==> src/rtl/piso_2of4_tx.sv <==
// piso_2of4_tx
// Parallel-in serial-out transmitter for the 2-of-4 gated serial link.
// A word accepted over the valid/ready handshake is sent MSB first, one bit
// per cycle. Bits only go out in phases 0 and 1 of each free-running
// 4-cycle frame; phases 2 and 3 are always idle on the line.
//
// Ports
//   clk        rising-edge clock
//   rst        synchronous active-high reset
//   din        parallel word to transmit (N_BIT wide)
//   din_valid  din holds a word to send
//   din_ready  block can accept a word this cycle
//   sout       serial data, MSB first, 0 when sout_valid is low
//   sout_valid sout carries a data bit this cycle
//   phase      free-running frame phase 0..3
//   busy       a word is currently held
//   done       one-cycle pulse after the last bit has gone out
module piso_2of4_tx #(
    parameter int N_BIT = 4
) (
    input  logic             clk,
    input  logic             rst,
    input  logic [N_BIT-1:0] din,
    input  logic             din_valid,
    output logic             din_ready,
    output logic             sout,
    output logic             sout_valid,
    output logic [1:0]       phase,
    output logic             busy,
    output logic             done
);

    // Wide enough to hold the value N_BIT itself
    localparam int CW = $clog2(N_BIT + 1);

    typedef enum logic [1:0] {
        IDLE  = 2'd0,
        ARMED = 2'd1,
        SEND  = 2'd2
    } state_t;

    state_t           state;
    logic [N_BIT-1:0] shreg;
    logic [CW-1:0]    bitcnt;
    logic             shift_now;

    // A bit is on the line only while sending and in the first half of the frame
    assign shift_now  = (state == SEND) && !phase[1];

    // Outputs derived directly from the state, the frame phase and the MSB
    assign din_ready  = (state == IDLE);
    assign busy       = (state != IDLE);
    assign sout_valid = shift_now;
    assign sout       = shift_now & shreg[N_BIT-1];

    // Frame counter, transmit FSM and shift register. The phase counter
    // runs regardless of the FSM so sender and receiver stay frame-aligned.
    // ARMED waits for the phase-3 edge so that the first bit always lands
    // on phase 0; a word loaded on a phase-3 edge therefore waits a full
    // frame. The word ends on the edge that consumes its last bit, which
    // for odd widths happens at phase 0 and leaves phase 1 idle.
    always_ff @(posedge clk) begin
        if (rst) begin
            phase  <= 2'd0;
            state  <= IDLE;
            shreg  <= '0;
            bitcnt <= '0;
            done   <= 1'b0;
        end else begin
            phase <= phase + 2'd1;
            done  <= 1'b0;
            case (state)
                IDLE: begin
                    if (din_valid) begin
                        shreg  <= din;
                        bitcnt <= CW'(N_BIT);
                        state  <= ARMED;
                    end
                end
                ARMED: begin
                    if (phase == 2'd3) begin
                        state <= SEND;
                    end
                end
                SEND: begin
                    if (shift_now) begin
                        shreg  <= shreg << 1;
                        bitcnt <= bitcnt - CW'(1);
                        if (bitcnt == CW'(1)) begin
                            state <= IDLE;
                            done  <= 1'b1;
                        end
                    end
                end
                default: begin
                    state <= IDLE;
                end
            endcase
        end
    end

endmodule

==> config.mk <==
export PLATFORM = asap7
export DESIGN_NAME = piso_2of4_tx
export DESIGN_NICKNAME = d
export VERILOG_FILES = /design/src/rtl/piso_2of4_tx.sv
export SDC_FILE = /design/constraint.sdc
export NUM_CORES = 1
export LEC_CHECK = 0
export ABC_AREA = 0
export BUFFER_PORTS_ARGS = -buffer_cell BUFx4_ASAP7_75t_R
export CORE_MARGIN = 0.5
export CORE_UTILIZATION = 45
export CORNER = TC
export DETAILED_ROUTE_END_ITERATION = 8
export GPL_TIMING_DRIVEN = 0
export PLACE_DENSITY = 0.66
export SETUP_SLACK_MARGIN = 50.0
export SLEW_MARGIN = 20
export SYNTH_ARGS = -nofsm -noshare
export SYNTH_HDL_FRONTEND = slang
export SYNTH_SLANG_ARGS = --single-unit
==> constraint.sdc <==
# times in ps, capacitances in fF
create_clock -name clk -period 290 [get_ports clk]
set_clock_uncertainty 5 [all_clocks]
set_input_delay 58 -clock clk [delete_from_list [all_inputs] [get_ports clk]]
set_output_delay 58 -clock clk [all_outputs]
set_load 10 [all_outputs]
# After elaboration in Yosys (flattened, before gate mapping)
# Cells that the tools add are included.
[word_totals]
input_bits = 7
output_inout_bits = 7
wordCells = 38
reg_bits = 12
[classes]
reduce_logical = 8
bitwise = 3
muxes = 12
eq_ne = 8
n_addsub = 2
[op_table]
columns = ["operator", "n"]
rows = [
  ["$mux 2", 4],
  ["$mux 4", 2],
  ["$pmux 4 s2", 1],
  ["$mux 3", 2],
  ["$ne 2x2->1 const B", 3],
  ["$pmux 2 s3", 1],
  ["$pmux 3 s2", 1],
  ["$eq 2x2->1 const B", 2],
  ["$reduce_and 4->1", 1],
  ["$reduce_bool 2->1", 2],
  ["$eq 3x1->1 const B", 1],
  ["$reduce_and 3->1", 1],
  ["$reduce_or 3->1", 1],
  ["$sub 3x1->3 const B", 1],
  ["$add 2x1->2 const B", 1],
  ["$eq 2x1->1 const B", 1],
  ["$logic_not 2->1", 1],
  ["$ne 2x1->1 const B", 1],
  ["$not 1->1", 2],
  ["$and 1x1->1", 1],
  ["$logic_and 1x1->1", 1],
  ["$logic_not 1->1", 1],
  ["$mux 1", 1],
]

# Depth between registers and ports, before layout
# Gate-level depths: netlist of run 1.
[depth]
depth_word = 4
depth_mapped = 5
depth_no_buf = 4

# Least setup slack after synthesis of run 1
# OpenSTA, ideal clock, no wires.
[synth_timing]
kind = "reg-to-output"
start = "register state[1]"
end = "output port sout"
setup_slack_ps = 20.8
stages_incl_launch_ff = 5
n_path_buf = 1
arrival_ps = 206.2
required_time_ps = 227.0
cell_sequence = "DFFHQNx1 > INVx2 > AND3x1 > BUFx2 > AND2x2"
[synth_via]
elab_chain_cells = 3
[synth_lines]
columns = ["element", "line_no", "source"]
rows = [
  ["from (decl)", "42", "state_t state;"],
  ["from (signal assigned)", "65", "state <= IDLE;"],
  ["from (signal assigned)", "77", "state <= ARMED;"],
  ["from (signal assigned)", "82", "state <= SEND;"],
  ["$eq 2x2->1", "48", "assign shift_now = (state == SEND) && !phase[1];"],
  ["$logic_and 1x1->1", "48", ""],
  ["net sout_valid", "27", "output logic sout_valid,"],
  ["$and 1x1->1", "54", "assign sout = shift_now & shreg[N_BIT-1];"],
  ["to (decl)", "26", "output logic sout,"],
]
# The timed path passes the listed nets, and every way through them passes these cells.

# Worst setup path in the final report of run 1
[layout_timing]
start = "register state[1]"
end = "output port sout"
[layout_via]
elab_chain_cells = 3
[layout_lines]
columns = ["element", "line_no"]
rows = [
  ["$eq 2x2->1", "48"],
  ["$logic_and 1x1->1", "48"],
  ["$and 1x1->1", "54"],
]
# No other way between the ends.

==> results of run 1 <==
[report_power, final]
part / internal, mW / switching (mW)
clock: 0.0107 / 0.0154
sequential: 0.0526 / 0.00189
combinational: 0.0168 / 0.0173
total: 0.0801 / 0.0346
[layout make-up]
| cell class | count | share of cell area (%) |
|---|---|---|
| Multi-Input combinational cell | 44 | 35.6 |
| Sequential cell | 12 | 27.2 |
| Timing Repair Buffer | 21 | 19.9 |
| Tap cell | 32 | 7.25 |
| Inverter | 14 | 4.98 |
| Buffer | 4 | 3.40 |
| Clock buffer | 3 | 1.70 |
[sequential cells by signal, summed over array words and instances, names as in the netlist]
signal / count
done: 1
phase: 2
state: 2
bitcnt: 3
shreg: 4
[metrics by stage]
step | power (mW) | cell area, um^2 | setup WS, ps
detailed placement | 0.0857 | 11.2 | 29.9
floorplan | 0.0787 | 8.97 | 51.2
global placement | 0.0856 | 11.2 | 29.9
CTS | 0.114 | 12.3 | 29.0
global route | 0.118 | 12.9 | 23.9
finish | 0.115 | 12.9 | 29.6
[path summary, 6_finish.rpt]
path,end,startpoint,cells after the start
min reg2reg,shreg[0]$_SDFFE_PP0P_,shreg[0]$_SDFFE_PP0P_,2
max reg2reg,shreg[2]$_SDFFE_PP0P_,state[1]$_SDFFE_PP0P_,7
min,state[1]$_SDFFE_PP0P_,rst,2
max,sout,state[1]$_SDFFE_PP0P_,5
[cell families (layout without fill, tap and decap cells)]
| family | Yosys count | count (layout) | share of synthesized area, % |
|---|---|---|---|
| DFF | 12 | 12 | 39.6 |
| buffers and inverters | 18 | 42 | 11.2 |
| AOI/OAI and AO/OA | 20 | 20 | 23.3 |
| xor gates and xnor gates | 1 | 1 | 1.82 |
| and+or+nand+nor | 23 | 23 | 24.1 |
[cell usage after synthesis]
| library cell | instances |
|---|---|
| OA21x2 | 2 |
| AOI21x1 | 2 |
| AO22x1 | 1 |
| OR3x1 | 1 |
| BUFx6f | 1 |
| NOR2x1 | 1 |
| NAND2x1 | 3 |
| AO32x1 | 1 |
| NAND3x1 | 1 |
| AO21x1 | 9 |
| AND2x2 | 6 |
| INVx1 | 13 |
| OR4x1 | 1 |
| AND3x1 | 9 |
| DFFHQNx1 | 12 |
| BUFx2 | 3 |
| OA211x2 | 5 |
| INVx2 | 1 |
| OR5x1 | 1 |
| XOR2x2 | 1 |
[routing by layer]
layer  share of wire (%)  up-vias
M2                    41      371
M7                     0        -
M5                   4.9        0
M1                     -      296
M6                     0        0
M4                   4.3       13
M3                    49       27
[repair_timing]
item,in CTS,in global routing
setup buffers,6,2
endpoints found under the setup margin,4,9
gates resized for setup,8,9
pin swaps,0,1
==> impl_metrics.ini, run 1 <==
[status]
status = finished, final reports clean

[clocking]
cts_root_buf = BUFx2
postCtsHoldBufs = 0
cts_buffers = 3
cts_max_path_buffers = 2
cts_tree = built
clk_latency_ps = 40
path_clk_slew_ps = 22
cts_sinks = 12
ctsHtreeMaxLevel = 1

[grt]
m3_usage_pct = 14.0
use_m4_pct = 2.56
grtUsageTotal_pct = 7.65
gr-usage-m2_pct = 17.0
grt_overflow = 0
grt_pass1_vias = 649
grt_max_degree = 11
busiest_layer = M2
grt_pass1_wl_um = 262

[worst_setup_path]
crit_type = reg -> out
critPathRequiredTime_ps = 227
worstPathMaxFanout = 2
r2r_setup_slack_ps = 54
crit_buf_inv = 3
cpMaxStageDelayCell = DFFHQNx1
crit_chain = INVx2, AND3x1, BUFx6f, AND2x4, BUFx12f
crit_path_max_incr_delay_ps = 59
cpLargestDelayFamily = flip-flops
critical_path.endpoint_type = output pin
cp.arrival_ps = 197
cp-start-kind = flop

[route]
routedWlPerCell_um = 1.26
first_iter_violations = 8
wl_m3_um = 81
drc_errors = 0
dr.pass1.iters = 2
drtAntennaViolNets = 0
num_vias = 707
wirelength_um = 164
viasPerCell = 5.44
wl_m4_um = 7
wirelength_m2_um = 67

[final_layout]
most-common-layout-cells = INVx1 (12), DFFHQNx1 (12), AND3x1 (9), AO21x1 (9), BUFx4 (8)
utilization_pct = 68.1
layoutNonFillerInstCount = 130
syn2layout_area_growth_pct = 45.7
diodes = 0
layout.nets = 107
layout-drive-gt1-share_pct = 46.9
nFillCells = 93
seq_area_um2 = 3.50
multiInputGateArea_um2 = 4.58

[floorplan]
initial_core_util_pct = 46.8
fp.dieW_um = 5.43
coreArea_um2 = 18.9
dieArea_um2 = 29.5
io_pins = 14
die_h_um = 5.43
rows = 16

[sta]
max-slew-margin-rel_pct = 83.3
tightest_slew_ps = 53.3
holdWs_ps = 27.1
rsz0062_at_grt = yes
layout_min_cycle_time_ps = 260
setup_viol = 0
finalSetupTns_ps = 0
hold_viol = 0
fmax_ghz = 3.84
finalCritPeriodShare_pct = 89.8
slew_viol_final = 0

[yosys]
yosys.area.top_type = DFFHQNx1
syn-cell-area_um2 = 8.84
ys_ff_latch = 12
ys_types = 20
seq_area_frac_synth_pct = 39.6
synthCells = 74
synth_nets = 81
syn_avg_cell_area_um2 = 0.119
yosysWarningCount = 1
synthTopCellsByArea = DFFHQNx1 (40%), AND3x1 (8.9%), AO21x1 (8.9%), OA211x2 (6.6%), INVx1 (6.4%)
synth_top_area_share_pct = 39.6

[place]
dp.cells = 119
place_congestion = 0.479
port_buffers = 13
hpwl_um = 110

[pwr]
ir_drop_mv = 2.15
p_leak_nw = 13.5
power.density_mw_per_mm2 = 8910

[worst_hold_path]
hold_class = in -> reg

[flow_run]
max_cap_violations = 0
Note: power is estimated with default switching activity, not from simulation.
==> inputs of run 2 (changes only) <==
==> constraint.sdc (replaced) <==
# times in ps, capacitances in fF
create_clock -name clk -period 310 [get_ports clk]
set_clock_uncertainty 5 [all_clocks]
set_input_delay 62 -clock clk [delete_from_list [all_inputs] [get_ports clk]]
set_output_delay 62 -clock clk [all_outputs]
set_load 10 [all_outputs]
==> run 2 against run 1 <==
- register-to-register slack gained 26 ps
- die area is the same
- hold slack gained 3.6 ps
- core utilization shrank 3.8 points
- critical path depth is the same
- sequential power shrank 6.2%
- final cell count shrank 1.5%
- critical path type unchanged
- critical endpoint unchanged
==> impl_metrics.ini, run 2 (synthesized netlist as in run 1, its figures left out) <==
[final_layout]
stdcell_area_um2 = 12.2
layout.nets = 105
utilization_pct = 64.4
seq_area_um2 = 3.51
nFillCells = 108
diodes = 0
largest_register = shreg
syn2layout_area_growth_pct = 37.6
multiInputGateArea_um2 = 4.40
mostFrequentLayoutCell = INVx1
layout-drive-gt1-share_pct = 44.8
reg_top3 = shreg: 4 flops, bitcnt: 3 flops
most-common-layout-cells = INVx1 (12), DFFHQNx1 (11), BUFx4 (10)
largest_register_ffs = 4
layoutNonFillerInstCount = 128

[route]
drc_errors = 0
wl_m4_um = 9
num_vias = 702
dr.pass1.iters = 2
viasPerCell = 5.48
first_iter_violations = 9
wirelength_m2_um = 62
wirelength_um = 158
routedWlPerCell_um = 1.23
wl_m3_um = 79
drtAntennaViolNets = 0

[place]
hpwl_um = 112
place_area_um2 = 11.2
place_ws_ps = 47.5
dp.cells = 119
place_congestion = 0.502
port_buffers = 13

[worst_setup_path]
worstPathMaxFanout = 4
critPathRequiredTime_ps = 243
crit_type = reg -> out
cp.arrival_ps = 200
cp-start-kind = flop
critical_path.endpoint_type = output pin

[flow_run]
max_cap_violations = 0

[floorplan]
initial_core_util_pct = 46.8
fp.dieW_um = 5.43
rows = 16
dieArea_um2 = 29.5
io_pins = 14
die_h_um = 5.43
coreArea_um2 = 18.9

[clocking]
postCtsHoldBufs = 0
cts_tree = built
path_clk_slew_ps = 21
cts_buffers = 3
ctsHtreeMaxLevel = 1
cts_sinks = 12
cts_max_path_buffers = 2
cts_root_buf = BUFx2
clk_latency_ps = 41

[grt]
grtUsageTotal_pct = 7.82
busiest_layer = M2
use_m4_pct = 3.02
m3_usage_pct = 14.9
grt_pass1_wl_um = 278
grt_max_degree = 11
grt_overflow = 0
grt_pass1_vias = 717
gr-usage-m2_pct = 16.6

[status]
status = finished, final reports clean

[sta]
fmax_ghz = 3.75
setup_viol = 0
finalSetupTns_ps = 0
finalCritPeriodShare_pct = 86.0
layout_min_cycle_time_ps = 267
hold_viol = 0
tightest_slew_ps = 45.3
final.setup.worst_slack_ps = 43.4
holdWs_ps = 30.7
slew_viol_final = 0
rsz0062_at_grt = yes
max-slew-margin-rel_pct = 85.8

[pwr]
ir_drop_mv = 3.04
p_leak_nw = 11.7
power.density_mw_per_mm2 = 8690
total_power_mw = 0.106

[worst_hold_path]
hold_class = in -> reg
==> run 2: cell types whose count changed in the layout (fill, tap and decap cells not counted), sizes merged <==
cell  change
BUF       -2
==> run 2: where the power goes <==
group	leakage [nW]	internal (mW)	switching (mW)	total (mW)
combinational	8.77	0.0146	0.0154	0.0300
clock	0.205	0.0100	0.0146	0.0247
sequential	2.75	0.0493	0.00178	0.0511
==> run 2: per-layer routing <==
| metal | part of all wire, % | up-vias |
|---|---|---|
| M2 | 39 | 369 |
| M6 | 0 | 0 |
| M3 | 50 | 29 |
| M1 | - | 292 |
| M5 | 3.8 | 0 |
| M4 | 5.7 | 12 |
| M7 | 0 | - |
==> run 2: path summary, 6_finish.rpt <==
kind	start	slack, ps	to	cells after the start
max	state[1]$_SDFFE_PP0P_	43	sout	5
min	rst	31	state[1]$_SDFFE_PP0P_	2
max reg2reg	state[0]$_SDFFE_PP0P_	80	shreg[1]$_SDFFE_PP0P_	6
min reg2reg	shreg[0]$_SDFFE_PP0P_	67	shreg[0]$_SDFFE_PP0P_	2
==> run 2: timing repair <==
item | in CTS | in global routing
setup endpoints to repair | 3 | 4
cloned | 0 | 0
setup buffers | 5 | 1
gates resized for setup | 5 | 3
pin swaps | 0 | 0
==> run 2: final cells by class <==
| type | instances | share of cell area (%) |
|---|---|---|
| multi-input cells | 44 | 36.2 |
| repair buffers | 19 | 17.0 |
| inverters | 14 | 5.28 |
| well taps | 32 | 7.67 |
| clock buffers | 3 | 1.80 |
| flip-flops and latches | 12 | 28.9 |
| plain buffers | 4 | 3.12 |
==> run 2: critical path, stage by stage, from the launching register on <==
cell and delay [ps]:
DFFHQNx1 60, INVx2 13, AND3x1 25, BUFx3 21, AND2x4 21, BUFx12f 19
